[src/rtl/fifo_drain_pkg.sv]
// fifo_drain_pkg -- shared types and defaults for the FIFO read-side drain.
//   DEF_IN_W / DEF_OUT_W : default FIFO word width and output beat width
//   slot_state_e         : occupancy of the SHIFT/PEND slot pair
package fifo_drain_pkg;
  localparam int DEF_IN_W  = 256;
  localparam int DEF_OUT_W = 32;

  // EMPTY: no word buffered; ONE: SHIFT holds a word; FULL: SHIFT and PEND hold words
  typedef enum logic [1:0] {
    EMPTY = 2'd0,
    ONE   = 2'd1,
    FULL  = 2'd2
  } slot_state_e;
endpackage

[src/rtl/fifo_lane_sel.sv]
// fifo_lane_sel -- selects one OUT_W beat from an IN_W word, MSB lane first.
//   i_word : IN_W word being serialized
//   i_lane : beat index (0 = most significant lane)
//   o_beat : selected OUT_W beat
module fifo_lane_sel
  import fifo_drain_pkg::*;
#(
  parameter int IN_W  = DEF_IN_W,
  parameter int OUT_W = DEF_OUT_W,
  parameter int RATIO = IN_W / OUT_W,
  parameter int LW    = (RATIO > 1) ? $clog2(RATIO) : 1
) (
  input  logic [IN_W-1:0]  i_word,
  input  logic [LW-1:0]    i_lane,
  output logic [OUT_W-1:0] o_beat
);
  logic [RATIO-1:0][OUT_W-1:0] w_lanes;
  logic [LW-1:0]               w_idx;

  assign w_lanes = i_word;
  // beat 0 is the top lane, so the packed index runs backwards
  assign w_idx   = LW'(RATIO - 1) - i_lane;
  assign o_beat  = w_lanes[w_idx];
endmodule

[src/rtl/fifo_rd_drain.sv]
// fifo_rd_drain -- reads IN_W words from a FIFO and serializes them into
// OUT_W beats with valid/ready handshake. One word is shifted out while a
// second can be prefetched, so back-to-back words stream without a bubble.
//   rd_clk, rst_n            : clock, synchronous active-low reset
//   fifo_dout/empty/valid    : FIFO read side (valid one cycle after rd_en)
//   fifo_rd_rst_busy         : FIFO read-side reset in progress, blocks reads
//   fifo_rd_en               : FIFO read strobe
//   m_data/m_valid/m_ready   : beat stream, m_last on the final beat of a word
//   err_unexp                : sticky, fifo_valid seen with no read outstanding
// Optional: define FIFO_DRAIN_STATS_EN to add beat_cnt and stall_cnt outputs.
module fifo_rd_drain
  import fifo_drain_pkg::*;
#(
  parameter int IN_W  = DEF_IN_W,
  parameter int OUT_W = DEF_OUT_W
) (
  input  logic             rd_clk,
  input  logic             rst_n,
  input  logic [IN_W-1:0]  fifo_dout,
  input  logic             fifo_empty,
  input  logic             fifo_valid,
  input  logic             fifo_rd_rst_busy,
  output logic             fifo_rd_en,
  output logic [OUT_W-1:0] m_data,
  output logic             m_valid,
  input  logic             m_ready,
  output logic             m_last,
  output logic             err_unexp
`ifdef FIFO_DRAIN_STATS_EN
  ,
  output logic [31:0]      beat_cnt,
  output logic [31:0]      stall_cnt
`endif
);
  localparam int RATIO = IN_W / OUT_W;
  localparam int LW    = (RATIO > 1) ? $clog2(RATIO) : 1;
  localparam logic [LW-1:0] LAST_LANE = LW'(RATIO - 1);

  slot_state_e      r_state;
  logic [IN_W-1:0]  r_shift;
  logic [IN_W-1:0]  r_pend;
  logic [LW-1:0]    r_lane;
  logic             r_out;   // read issued last cycle, data due this cycle
  logic             r_skip;  // first cycle after reset: drop a stray fifo_valid
  logic             r_err;

  logic             w_xfer;
  logic             w_drain;
  logic             w_load;
  logic             w_unexp;
  logic [OUT_W-1:0] w_beat;

  assign m_valid   = (r_state != EMPTY);
  assign m_last    = m_valid && (r_lane == LAST_LANE);
  assign m_data    = m_valid ? w_beat : '0;
  assign err_unexp = r_err;

  assign w_xfer  = m_valid && m_ready;
  assign w_drain = w_xfer && (r_lane == LAST_LANE);
  assign w_load  = fifo_valid && r_out;
  assign w_unexp = fifo_valid && !r_out && !r_skip;

  // With no read outstanding, occupancy + outstanding < 2 reduces to "not FULL".
  assign fifo_rd_en = rst_n && !fifo_rd_rst_busy && !fifo_empty && !r_out &&
                      (r_state != FULL);

  always_ff @(posedge rd_clk) begin
    if (!rst_n) begin
      r_state <= EMPTY;
      r_lane  <= '0;
      r_out   <= 1'b0;
      r_skip  <= 1'b1;
      r_err   <= 1'b0;
    end else begin
      r_out  <= fifo_rd_en;
      r_skip <= 1'b0;
      if (w_unexp) r_err <= 1'b1;
      if (w_xfer)  r_lane <= (r_lane == LAST_LANE) ? '0 : r_lane + 1'b1;
      case (r_state)
        EMPTY: if (w_load) begin
          r_shift <= fifo_dout;
          r_state <= ONE;
        end
        ONE: begin
          // a word arriving on the last beat goes straight into SHIFT
          if (w_load && w_drain) r_shift <= fifo_dout;
          else if (w_load) begin
            r_pend  <= fifo_dout;
            r_state <= FULL;
          end else if (w_drain) r_state <= EMPTY;
        end
        FULL: if (w_drain) begin
          r_shift <= r_pend;
          r_state <= ONE;
        end
        default: r_state <= EMPTY;
      endcase
    end
  end

  fifo_lane_sel #(.IN_W(IN_W), .OUT_W(OUT_W)) u_lane_sel (
    .i_word (r_shift),
    .i_lane (r_lane),
    .o_beat (w_beat)
  );

`ifdef FIFO_DRAIN_STATS_EN
  logic [31:0] r_beat_cnt;
  logic [31:0] r_stall_cnt;

  always_ff @(posedge rd_clk) begin
    if (!rst_n) begin
      r_beat_cnt  <= '0;
      r_stall_cnt <= '0;
    end else begin
      if (w_xfer)              r_beat_cnt  <= r_beat_cnt + 32'd1;
      if (m_valid && !m_ready) r_stall_cnt <= r_stall_cnt + 32'd1;
    end
  end

  assign beat_cnt  = r_beat_cnt;
  assign stall_cnt = r_stall_cnt;
`endif
endmodule

[config.mk]
export PLATFORM = ihp-sg13g2
export DESIGN_NAME = fifo_rd_drain
export DESIGN_NICKNAME = d
export VERILOG_FILES = /design/src/rtl/fifo_drain_pkg.sv /design/src/rtl/fifo_lane_sel.sv /design/src/rtl/fifo_rd_drain.sv
export SDC_FILE = /design/constraint.sdc
export NUM_CORES = 1
export LEC_CHECK = 0
export BUFFER_PORTS_ARGS = -buffer_cell sg13g2_buf_2
export CAP_MARGIN = 20
export CORE_MARGIN = 20
export CORE_UTILIZATION = 59
export CTS_CLUSTER_DIAMETER = 60
export CTS_CLUSTER_SIZE = 7
export DETAILED_ROUTE_END_ITERATION = 8
export GPL_TIMING_DRIVEN = 0
export PLACE_DENSITY = 0.92
export SETUP_SLACK_MARGIN = 0.02
export SYNTH_ARGS = -nofsm -noshare
export SYNTH_HDL_FRONTEND = slang
export SYNTH_HIERARCHICAL = 1
export SYNTH_SLANG_ARGS = --single-unit
[constraint.sdc]
create_clock -name rd_clk -period 1.4 [get_ports rd_clk]
set_input_delay 0.28 -clock rd_clk [delete_from_list [all_inputs] [get_ports rd_clk]]
set_output_delay 0.28 -clock rd_clk [all_outputs]
set_load 0.005 [all_outputs]
---- Word-level counts from Yosys, hierarchy flattened ----
Index checks and enable logic that the tools add are counted.
word-level totals
  bits in registers ....................... 520
  bits of input ports ..................... 262
  word-level logic and storage cells ...... 56
cells by class
  add/sub/neg operators ................... 2
  magnitude comparators ................... 1
  eq/ne operators ......................... 9
  multiplexer cells ....................... 15
  bitwise logic cells ..................... 1
  reductions and logical operators ........ 21
operator list
  operator               count
  $mux W256              3
  $pmux W256 S3          1
  $bmux W32 S3           1
  $mux W32               2
  $logic_and A1 B1 Y1    11
  $mux W2                5
  $ne A2 B2 Y1 const B   5
  $reduce_and A4 Y1      2
  $pmux W2 S3            1
  $reduce_and A5 Y1      1
  $logic_not A1 Y1       4
  $lt A3 B4 Y1 const B   1
  $add A3 B1 Y3 const B  1
  $eq A3 B3 Y1 const B   1
  $mux W3                1
  $ne A3 B3 Y1 const B   1
  $reduce_bool A3 Y1     1
  $sub A3 B3 Y3 const A  1
  $eq A2 B1 Y1 const B   1
  $eq A2 B2 Y1 const B   1
  $logic_not A2 Y1       1
  $reduce_bool A2 Y1     1
  $mux W1                1
  $not A1 Y1             1

---- Longest topological paths before layout ----
Gate-level depths: netlist of run 1.
  depth after elaboration ................. 7
  mapped depth ............................ 9
  gate-level depth less buffers ........... 5

---- Modules after synthesis ----
The synthesis of run 1 kept the hierarchy.
by module, submodules not included
  module         times used  cells an instance  area each (µm²)
  fifo_rd_drain  1           1456               42781.7
  fifo_lane_sel  1           114                3460.1

---- Worst setup path after synthesis of run 1 ----
No wires, ideal clock.
  path kind ............................... reg-to-reg
  start point ............................. register r_lane[1]
  end point ............................... register r_pend[100]
  arrival time ............................ 1.064 ns
  required time ........................... 1.278 ns
  path slack .............................. 0.214 ns
  stages on the path, launching flop included .. 10
  buffers on the path ..................... 5
  clock period less this slack ............ 1.186 ns
  path through ............................ dfrbpq_1 -> buf_8 -> nand4_1 -> buf_4 -> nand2_2 -> nand2b_1 -> buf_8 -> buf_16 -> buf_16 -> mux2_1
on the way
  longest elaborated chain between the ends .. 5
ends and longest elaborated chain
  element                      RTL line             text
  start, declared              fifo_rd_drain.sv:42  logic [LW-1:0] r_lane;
  start signal, assigned       fifo_rd_drain.sv:78  if (w_xfer) r_lane <= (r_lane == LAST_LANE) ? '0 : r_lane + 1'b1;
  $eq A3 B3 Y1                 fifo_rd_drain.sv:59  assign w_drain = w_xfer && (r_lane == LAST_LANE);
  $logic_and A1 B1 Y1          fifo_rd_drain.sv:59
  $logic_and A1 B1 Y1          fifo_rd_drain.sv:86  if (w_load && w_drain) r_shift <= fifo_dout;
  $not A1 Y1 (no line)         -
  $reduce_and A4 Y1 (no line)  -
  end signal, assigned         fifo_rd_drain.sv:88  r_pend <= fifo_dout;
  end, declared                fifo_rd_drain.sv:41  logic [IN_W-1:0] r_pend;
No other way between the ends.
A chain may end at the register's enable or synchronous reset.

---- Worst setup path after layout of run 1 ----
  start point ............................. register r_lane[2]
  end point ............................... output m_data[15]
on the way
  longest elaborated chain between the ends .. 4
ends and longest elaborated chain
  element                         RTL line             text
  $sub A3 B3 Y3                   fifo_lane_sel.sv:22  assign w_idx = LW'(RATIO - 1) - i_lane;
  $bmux W32 S3                    fifo_lane_sel.sv:23  assign o_beat = w_lanes[w_idx];
  $mux W32 (implied by the code)  fifo_lane_sel.sv:23
  via w_beat[15]                  fifo_rd_drain.sv:51  logic [OUT_W-1:0] w_beat;
  $mux W32                        fifo_rd_drain.sv:55  assign m_data = m_valid ? w_beat : '0;
  end, declared                   fifo_rd_drain.sv:24  output logic [OUT_W-1:0] m_data,
The timed path passes the listed nets, and every way through them passes these cells. The select of a mux whose other input is x is not followed.

==> run_results.csv, run 1 <==
group,metric,value,unit
placed_design,port_buffers,295,
global_routing,grtUsageTotal,0.134,
timing,setup_tns,-38660,ps
worst_setup_path,critPathCaptureType,"primary output",
cells_and_area,num_antenna_cells,0,
clock_tree,cts_buffers,95,
timing,rsz0062_at_grt,"true",
worst_setup_path,worstSetupStartpointType,"flip-flop",
timing,drv_slew,0,
power,combinationalPowerShare,0.074,
cells_and_area,final_cell_mix,"mux2_1, tiehi, dfrbpq_1",
clock_tree,clock_sinks,520,
timing,report.final.hold_viol_count,0,
placed_design,place_ws,-1260,ps
placed_design,gp_congestion,0.548,
worst_setup_path,required,1120,ps
status,violations,"fanout limit, setup timing",
floorplan,die_area,102000,um^2
power,p_clk_frac,0.360,
worst_setup_path,crit_fanout,7,
routing,first_pass_iters,4,
floorplan,nWellTaps,0,
timing,fin_crit,1800,ps
clock_tree,cts_tree,"done",
worst_setup_path,crit_type,"flip-flop to primary output",
routing,wirelength,107,mm
floorplan,die_x,320,um
clock_tree,clk_latency,320,ps
floorplan,coreArea,77100,um^2
yosys,synth_area,46200,um^2
cells_and_area,utilization,0.780,
global_routing,grt_pass1_wl,152,mm
yosys,seq_area_frac_synth,0.551,
worst_setup_path,cp_data_arrival_time,1520,ps
power,leakage,1700,nW
routing,vias,16000,
global_routing,antenna_found_initial,0,
yosys,ys_warn_count,4,
power,power_density,706,nW/um^2
floorplan,num_io_pins,298,
floorplan,start_util,0.600,
power,p_sw_frac,0.162,
power,internal_power,35.6,mW
worst_setup_path,reg2reg_depth,12,
cells_and_area,layout.nets,2879,
cells_and_area,finalInstanceArea,60100,um^2
global_routing,grt_overflow,0,
timing,worst_hold_slack,162,ps
timing,fin_worst_skew,7.45,ps
yosys,synth_cell_types,26,
clock_tree,clockBufferDepth,3,
worst_hold_path,hold_path_class,"input pin to flip-flop",
cells_and_area,area_growth,30.1,%
timing,setup_violations,386,
timing,relSlewSlack,0.879,
global_routing,grt_pass1_vias,17400,
routing,routedWlPerCell,40.6,um
routing,viasPerCell,6.07,
timing,drv_fanout,1,
floorplan,rows,73,
cells_and_area,fillers,2490,
cells_and_area,layout_commonest_cell,"mux2_1",
power,ir_worst_vdd,12.2,mV
clock_tree,hold_buffers,0,
yosys,ys_ff_latch,520,
placed_design,dp_hpwl,81.0,mm
routing,drt-initial-drc-count,880,
power,power_switching,6.88,mW
timing,clock.fmax,556,MHz
cells_and_area,drive_above_1_share,0.246,
clock_tree,cts_root_buf,"buf_16",
yosys,syn_inst,1570,
floorplan,die_y,320,um
status,status,"finished with violations",
timing,min_period_over_period,1.28,
clock_tree,htree_levels,4,
global_routing,grt_start_max_net_pins,17,
worst_hold_path,min_path_cells,2,
yosys,syn_area_per_cell,29.5,um^2
power,p_seq_frac,0.567,
timing,tightest_slew,303,ps
clock_tree,path_clk_slew,20,ps
job,max_cap_viol_count,0,
routing,drc,0,
placed_design,place_area,53400,um^2
timing,layout_setup_ws,-398,ps
routing,ant_nets,0,
## metrics by stage
| step | total power [mW] | cells |
|---|---|---|
| global route | 43.3 | 2627 |
| global placement | 26.8 | 2384 |
| finish | 42.4 | 2627 |
| detailed placement | 27.1 | 2483 |
| CTS | 42.2 | 2619 |
| floorplan | 25.9 | 2089 |
## worst max-delay path, stage by stage, from the launching register on
cell and delay, ps:
dfrbpq_2 200, buf_16 80, buf_16 80, buf_2 90
buf_16 80, buf_16 80, mux4_1 250, mux2_1 140
and2_2 110, buf_2 90
## routing by layer
metal,track usage,routed length (um)
Metal2,0.339,58400
Metal3,0.206,45300
Metal4,0.00512,3020
Metal5,0,0
## sequential cells by signal, indices dropped and copies added (netlist names)
signal     flops
err_unexp      1
r_lane         3
r_out          1
r_pend       256
r_shift      256
r_skip         1
r_state        2
## worst paths after layout
path	start	endpoint	slack, ps
min	fifo_dout[44]	r_pend[44]	160
max	r_lane[2]	m_data[15]	-400
max reg2reg	r_lane[2]	r_shift[193]	-190
min reg2reg	r_pend[100]	r_pend[100]	310
## cell type report
| type | count | area (um^2) | area share |
|---|---|---|---|
| Buffer | 112 | 3110 | 0.0518 |
| Clock buffer | 102 | 4560 | 0.0758 |
| Clock inverter | 5 | 30.8 | 0.000513 |
| Inverter | 3 | 20.0 | 0.000332 |
| Multi-Input combinational cell | 929 | 17600 | 0.293 |
| Sequential cell | 520 | 25500 | 0.424 |
| Tie cell | 520 | 3770 | 0.0628 |
| Timing Repair Buffer | 436 | 5550 | 0.0923 |
## logic make-up (layout without fill, tap and decap cells)
kind of cell	after synthesis	in the layout	synth area share
xor gates and xnor gates	3	3	0.000942
AOI/OAI and AO/OA	7	7	0.00149
muxes	864	864	0.367
and+or+nand+nor	55	55	0.0112
DFF	520	520	0.551
buffers and inverters	120	658	0.0687
other	1	520	0.000157
## Yosys cell counts
master | count | share of area
mux2_1 | 800 | 0.31
dfrbpq_1 | 520 | 0.55
mux4_1 | 64 | 0.053
buf_16 | 49 | 0.048
and2_1 | 34 | 0.0067
buf_2 | 33 | 0.0065
buf_8 | 18 | 0.0092
buf_4 | 12 | 0.0038
nor2_1 | 6 | 0.00094
buf_1 | 5 | 0.00078
a21oi_1 | 3 | 0.00059
nand3_1 | 3 | 0.00059
nand4_1 | 3 | 0.00071
o21ai_1 | 3 | 0.00059
xor2_1 | 3 | 0.00094
and4_1 | 2 | 0.00063
inv_1 | 2 | 0.00024
nand2b_1 | 2 | 0.00039
a21oi_2 | 1 | 0.00031
inv_2 | 1 | 0.00016
nand2_1 | 1 | 0.00016
nand2_2 | 1 | 0.00024
nor2b_1 | 1 | 0.00020
nor4_1 | 1 | 0.00024
nor4_2 | 1 | 0.00047
tiehi | 1 | 0.00016
## power groups by stage
stage	Combinational [mW]	Sequential, mW	Clock (mW)
after global placement	2.81	24.0	0
after CTS	3.02	24.0	15.2
after floorplan	2.18	23.8	0
after global routing	3.34	24.2	15.8
after detailed placement	2.94	24.1	0
final	3.12	24.0	15.3
## what timing repair did
item / in CTS / in global routing
cloned: 0 / 0
resized for setup: 250 / 56
endpoints found under the setup margin: 489 / 507
pin swaps: 1 / 0
setup buffers: 31 / 14
Note: power is estimated with default switching activity, not from simulation.
==> inputs of run 2 (changes only) <==
CELL_PAD_IN_SITES_DETAIL_PLACEMENT = 0   (was default)
CELL_PAD_IN_SITES_GLOBAL_PLACEMENT = 1   (was default)
CORE_UTILIZATION = 51   (was 59)
PLACE_DENSITY = 0.91   (was 0.92)
SETUP_SLACK_MARGIN = default   (was 0.02)
clock period = 1.7 ns   (was 1.4 ns; I/O delays follow)
==> run_results.csv, run 2 (same netlist as run 1, synthesis figures left out) <==
group,metric,value,unit
power,internal_power,29.1,mW
placed_design,gp_congestion,0.535,
power,power,34.7,mW
floorplan,nWellTaps,0,
placed_design,dp_hpwl,82.6,mm
cells_and_area,drive_above_1_share,0.228,
power,p_clk_frac,0.359,
worst_setup_path,worstSetupStartpointType,"flip-flop",
floorplan,start_util,0.522,
routing,vias,15200,
placed_design,port_buffers,295,
cells_and_area,layout_commonest_cell,"mux2_1",
timing,setup_tns,-4140,ps
status,violations,"fanout limit, setup timing",
clock_tree,cts_buffers,97,
status,status,"finished with violations",
clock_tree,path_clk_slew,20,ps
routing,routedWlPerCell,39.3,um
routing,ant_nets,0,
floorplan,die_area,116000,um^2
timing,relSlewSlack,0.830,
worst_setup_path,critPathCaptureType,"primary output",
floorplan,num_io_pins,298,
clock_tree,hold_buffers,0,
timing,layout_setup_ws,-166,ps
cells_and_area,num_antenna_cells,0,
worst_setup_path,required,1360,ps
timing,clock.fmax,536,MHz
worst_hold_path,hold_path_class,"input pin to flip-flop",
power,ir_worst_vdd,8.42,mV
cells_and_area,final_cell_mix,"mux2_1, tiehi, dfrbpq_1",
job,max_cap_viol_count,0,
power,combinationalPowerShare,0.071,
worst_setup_path,crit_family,"multiplexers",
floorplan,coreArea,88600,um^2
global_routing,antenna_found_initial,0,
cells_and_area,area_growth,27.4,%
clock_tree,htree_levels,4,
worst_setup_path,crit_top_cell,"buf_16",
power,leakage,2390,nW
global_routing,grtUsageTotal,0.114,
worst_setup_path,critPathBufInv,5,
routing,viasPerCell,5.80,
worst_setup_path,cpPeakStageDelay,300,ps
routing,wirelength,103,mm
timing,fin_worst_skew,12.6,ps
timing,rsz0062_at_grt,"true",
power,p_sw_frac,0.161,
cells_and_area,reg.largest.list,"r_pend (256), r_shift (256), r_lane (3)",
clock_tree,clockBufferDepth,3,
worst_setup_path,cp_data_arrival_time,1530,ps
cells_and_area,layout.nets,2860,
timing,fin_crit,1870,ps
timing,drv_fanout,1,
power,p_seq_frac,0.569,
routing,first_pass_iters,4,
timing,report.final.hold_viol_count,0,
global_routing,grt_start_max_net_pins,17,
floorplan,die_y,341,um
clock_tree,cts_tree,"done",
worst_setup_path,crit_chain,"buf_16 -> buf_16 -> buf_16 -> buf_4 -> mux4_1 -> mux2_1 -> and2_2 -> buf_2",
timing,drv_slew,0,
floorplan,rows,78,
timing,min_period_over_period,1.10,
power,power_density,589,nW/um^2
routing,drt-initial-drc-count,665,
power,power_switching,5.60,mW
worst_setup_path,crit_type,"flip-flop to primary output",
worst_setup_path,crit_fanout,8,
timing,tightest_slew,427,ps
global_routing,grt_pass1_vias,17200,
timing,setup_violations,32,
global_routing,grt_overflow,0,
floorplan,die_x,341,um
global_routing,grt_pass1_wl,145,mm
clock_tree,clock_sinks,520,
worst_setup_path,cp_slowest_cell,"mux4_1",
clock_tree,clk_latency,340,ps
clock_tree,cts_root_buf,"buf_16",
routing,drc,0,
run 2: changes by cell type in the layout (fill, tap and decap cells not counted), sizes merged:
cell and change:
buf -24, inv +13
run 2: repair_timing:
action | in CTS | in global routing
cloned | 0 | 0
pin swaps | 0 | 1
gates resized for setup | 99 | 35
setup buffers | 13 | 6
setup endpoints to repair | 132 | 208
run 2: stage by stage:
stage / hold WS, ps / area (um^2) / worst slack (ps) / util / std cells
detailed placement: 306 / 53400 / -1020 / 0.603 / 2483
finish: 194 / 58900 / -166 / 0.665 / 2616
global placement: 273 / 52700 / 141 / 0.595 / 2384
global route: 115 / 58900 / -278 / 0.665 / 2616
floorplan: 269 / 50000 / 465 / - / 2089
CTS: 144 / 58700 / -244 / 0.663 / 2611
run 2: final timing paths:
| check | depth (start not counted) | from | to | slack, ps |
|---|---|---|---|---|
| setup reg to reg | 10 | r_lane[2] | r_shift[75] | 80 |
| hold reg to reg | 1 | r_pend[202] | r_pend[202] | 310 |
| setup / recovery | 8 | r_lane[2] | m_data[15] | -170 |
| hold / removal | 3 | rst_n | r_state[1] | 190 |
run 2: metal layers:
layer | wire length (um) | GRT usage | vias up
Metal1 | - | - | 7830
Metal2 | 54000 | 0.274 | 7118
Metal5 | 3 | 0 | -
Metal4 | 1950 | 0.00355 | 2
Metal3 | 46800 | 0.188 | 221
run 2: cell type report:
class | count | area (um^2)
fill | 3822 | 29700
sequential | 520 | 25500
multi-input combinational | 929 | 17600
clock buffer | 99 | 4450
timing repair buffer | 411 | 4280
tie | 520 | 3770
buffer | 116 | 3180
clock inverter | 18 | 127
inverter | 3 | 20.0
run 2: power by group through the flow:
stage	Sequential (mW)	Clock [mW]	Combinational, mW
finish	19.8	12.5	2.48
global route	19.9	13.0	2.68
CTS	19.8	12.5	2.46
detailed placement	19.9	0	2.42
global placement	19.8	0	2.34
floorplan	19.6	0	1.79
run 2: worst reg2reg max path, stage delays in order (launching register included):
cell      delay (ps)
dfrbpq_2         210
buf_2            100
nand4_1          130
buf_4            120
nor4_2           110
a21oi_2           70
buf_8            120
buf_16           120
buf_16            90
buf_1            240
mux2_1           200
==> inputs of run 3 (changes only) <==
ABC_AREA = 1   (was default)
CORE_MARGIN = 24   (was 20)
CORE_UTILIZATION = 48   (was 51)
PLACE_DENSITY = 0.92   (was 0.91)
clock period = 1.9 ns   (was 1.7 ns; I/O delays follow)
==> run_results.csv, run 3 <==
group,metric,value,unit
cells_and_area,area_growth,28.4,%
clock_tree,path_clk_slew,20,ps
power,p_clk_frac,0.308,
power,power_density,592,nW/um^2
placed_design,dp_hpwl,114,mm
floorplan,start_util,0.486,
timing,setup_violations,31,
timing,fin_worst_skew,19.0,ps
timing,fin_crit,2000,ps
yosys,synth_area,54300,um^2
cells_and_area,layout.nets,5096,
power,combinationalPowerShare,0.185,
clock_tree,clock_sinks,520,
yosys,ys.flop_type,"dfrbpq_1",
worst_setup_path,crit_type,"flip-flop to primary output",
placed_design,gp_congestion,0.556,
floorplan,die_x,384,um
clock_tree,htree_levels,4,
clock_tree,clockBufferDepth,3,
power,ir_worst_vdd,14.8,mV
worst_setup_path,worstSetupStartpointType,"flip-flop",
cells_and_area,fillers,5910,
status,status,"finished with violations",
timing,layout_setup_ws,-95.7,ps
yosys,syn_inst,3647,
power,internal_power,31.7,mW
cells_and_area,utilization,0.624,
routing,vias,26500,
clock_tree,cts_tree,"done",
yosys,synth_top_cell_by_area,"dfrbpq_1",
worst_hold_path,hold_path_class,"input pin to flip-flop",
cells_and_area,finalInstanceArea,69700,um^2
floorplan,die_y,384,um
global_routing,grtUsageTotal,0.121,
power,p_sw_frac,0.232,
cells_and_area,multi_input_area,22400,um^2
worst_setup_path,regToRegSetupSlack,80,ps
yosys,ys_warn_count,4,
worst_hold_path,holdCritStartpoint,"fifo_empty",
floorplan,coreArea,112000,um^2
worst_setup_path,crit_start,"r_lane[2]",
clock_tree,cts_root_buf,"buf_16",
worst_setup_path,crit_fanout,8,
global_routing,grt_pass1_wl,202,mm
timing,relSlewSlack,0.809,
yosys,yosysMostFrequentCell,"nand2_1",
yosys,seq_area_frac_synth,0.469,
routing,first_pass_iters,5,
floorplan,die_area,148000,um^2
cells_and_area,final_cell_mix,"nand2_1, nand2_2, tiehi",
cells_and_area,seq_area,25500,um^2
cells_and_area,reg.largest.list,"r_pend (256), r_shift (256), r_lane (3)",
job,max_cap_viol_count,0,
timing,clock.fmax,501,MHz
clock_tree,clk_latency,360,ps
routing,dr_wl_metal3,61.1,mm
timing,tightest_slew,479,ps
global_routing,grt_overflow,0,
yosys,syn_area_per_cell,14.9,um^2
timing,min_period_over_period,1.05,
routing,wirelength,140,mm
routing,wl_metal2,72.4,mm
cells_and_area,layout_commonest_cell,"nand2_1",
power,power,41.3,mW
timing,rsz0062_at_grt,"true",
timing,report.final.hold_viol_count,0,
placed_design,place_area,62500,um^2
routing,drc,0,
yosys,netlist_top_cells_count,"nand2_1, nand2_2, dfrbpq_1",
worst_setup_path,cp_data_arrival_time,1620,ps
floorplan,num_io_pins,298,
placed_design,place_ws,-842,ps
timing,drv_fanout,1,
floorplan,rows,88,
yosys,ys_ff_latch,520,
worst_setup_path,reg2reg_depth,15,
worst_setup_path,required,1520,ps
placed_design,port_buffers,296,
power,leakage,3130,nW
global_routing,grt_start_max_net_pins,17,
power,p_seq_frac,0.507,
worst_setup_path,critPathCaptureType,"primary output",
cells_and_area,drive_above_1_share,0.310,
cells_and_area,num_antenna_cells,0,
global_routing,grt_pass1_vias,26800,
worst_hold_path,min_path_cells,2,
status,violations,"fanout limit, setup timing",
floorplan,nWellTaps,0,
routing,drt-initial-drc-count,1764,
worst_setup_path,r2r_start,"r_state[0]",
routing,ant_nets,0,
yosys,synth_top_cell_area_share,0.469,
clock_tree,hold_buffers,0,
global_routing,antenna_found_initial,1,
clock_tree,cts_buffers,98,
routing,viasPerCell,5.44,
routing,wl_metal4,6.30,mm
yosys,synth_cell_types,26,
timing,drv_slew,0,
yosys,ys_top_cells_by_area,"dfrbpq_1, nand2_2, nand2_1",
routing,routedWlPerCell,28.8,um
power,power_switching,9.58,mW
run 3: cell count changes after synthesis, moves of 52 or more:
cell,delta
mux2_1,-800
nand2_1,+753
nand2_2,+544
inv_1,+425
o21ai_1,+418
nand3_1,+318
nor2_1,+121
a21oi_1,+94
mux4_1,-64
nor2b_1,+64
buf_2,+52
nand2b_2,+52
run 3: final timing paths:
kind                  endpoint
setup / recovery     m_data[0]
hold / removal           r_out
setup reg to reg   r_pend[217]
hold reg to reg   r_shift[161]
run 3: layout make-up:
cell class,instances,area share
plain buffers,258,0.0645
clock buffers,117,0.0748
clock inverters,17,0.00180
inverters,429,0.0339
multi-input cells,2438,0.322
flip-flops and latches,520,0.365
tie cells,520,0.0541
repair buffers,569,0.0838
run 3: cells by family after synthesis:
family,Yosys count,synth area share
other,1,0.000134
DFF,520,0.469
AOI/OAI and AO/OA,550,0.0951
buffers and inverters,688,0.126
and+or+nand+nor,1888,0.310
run 3: worst max-delay path: stages (launching register included):
cell      delay (ps)
dfrbpq_2         200
buf_16            90
buf_16            80
buf_16            90
buf_16            80
buf_16            80
nand2_2           30
nand3_1          140
nand2_1           90
nand2_2          100
nand2_2           40
nor2b_2          130
buf_2            110
run 3: timing repair:
action | 4_1_cts | 5_1_grt
setup buffers | 21 | 7
endpoints found under the setup margin | 519 | 309
pin swaps | 71 | 47
gates resized for setup | 258 | 78
run 3: per-stage QoR:
stage | setup TNS [ps] | hold WS, ps | instances
finish | -1520 | 181 | 4868
global route | -6250 | 99.0 | 4868
CTS | -3670 | 101 | 4860
detailed placement | -260010 | 279 | 4705
global placement | 0 | 275 | 4462
floorplan | 0 | 264 | 4166
run 3: per-layer routing:
metal   global-route usage  share of wire  up-vias
Metal5                   0         0.0032        -
Metal3               0.192           0.44      730
Metal1                   -              -    13700
Metal2               0.298           0.52    12000
Metal4             0.00366          0.045       30
run 3: power groups by stage:
stage,clock (mW),combinational [mW],sequential [mW]
global route,13.2,8.31,21.2
floorplan,0,5.10,20.4
global placement,0,6.79,20.9
finish,12.7,7.62,20.9
detailed placement,0,7.10,21.0
CTS,12.7,7.38,20.9
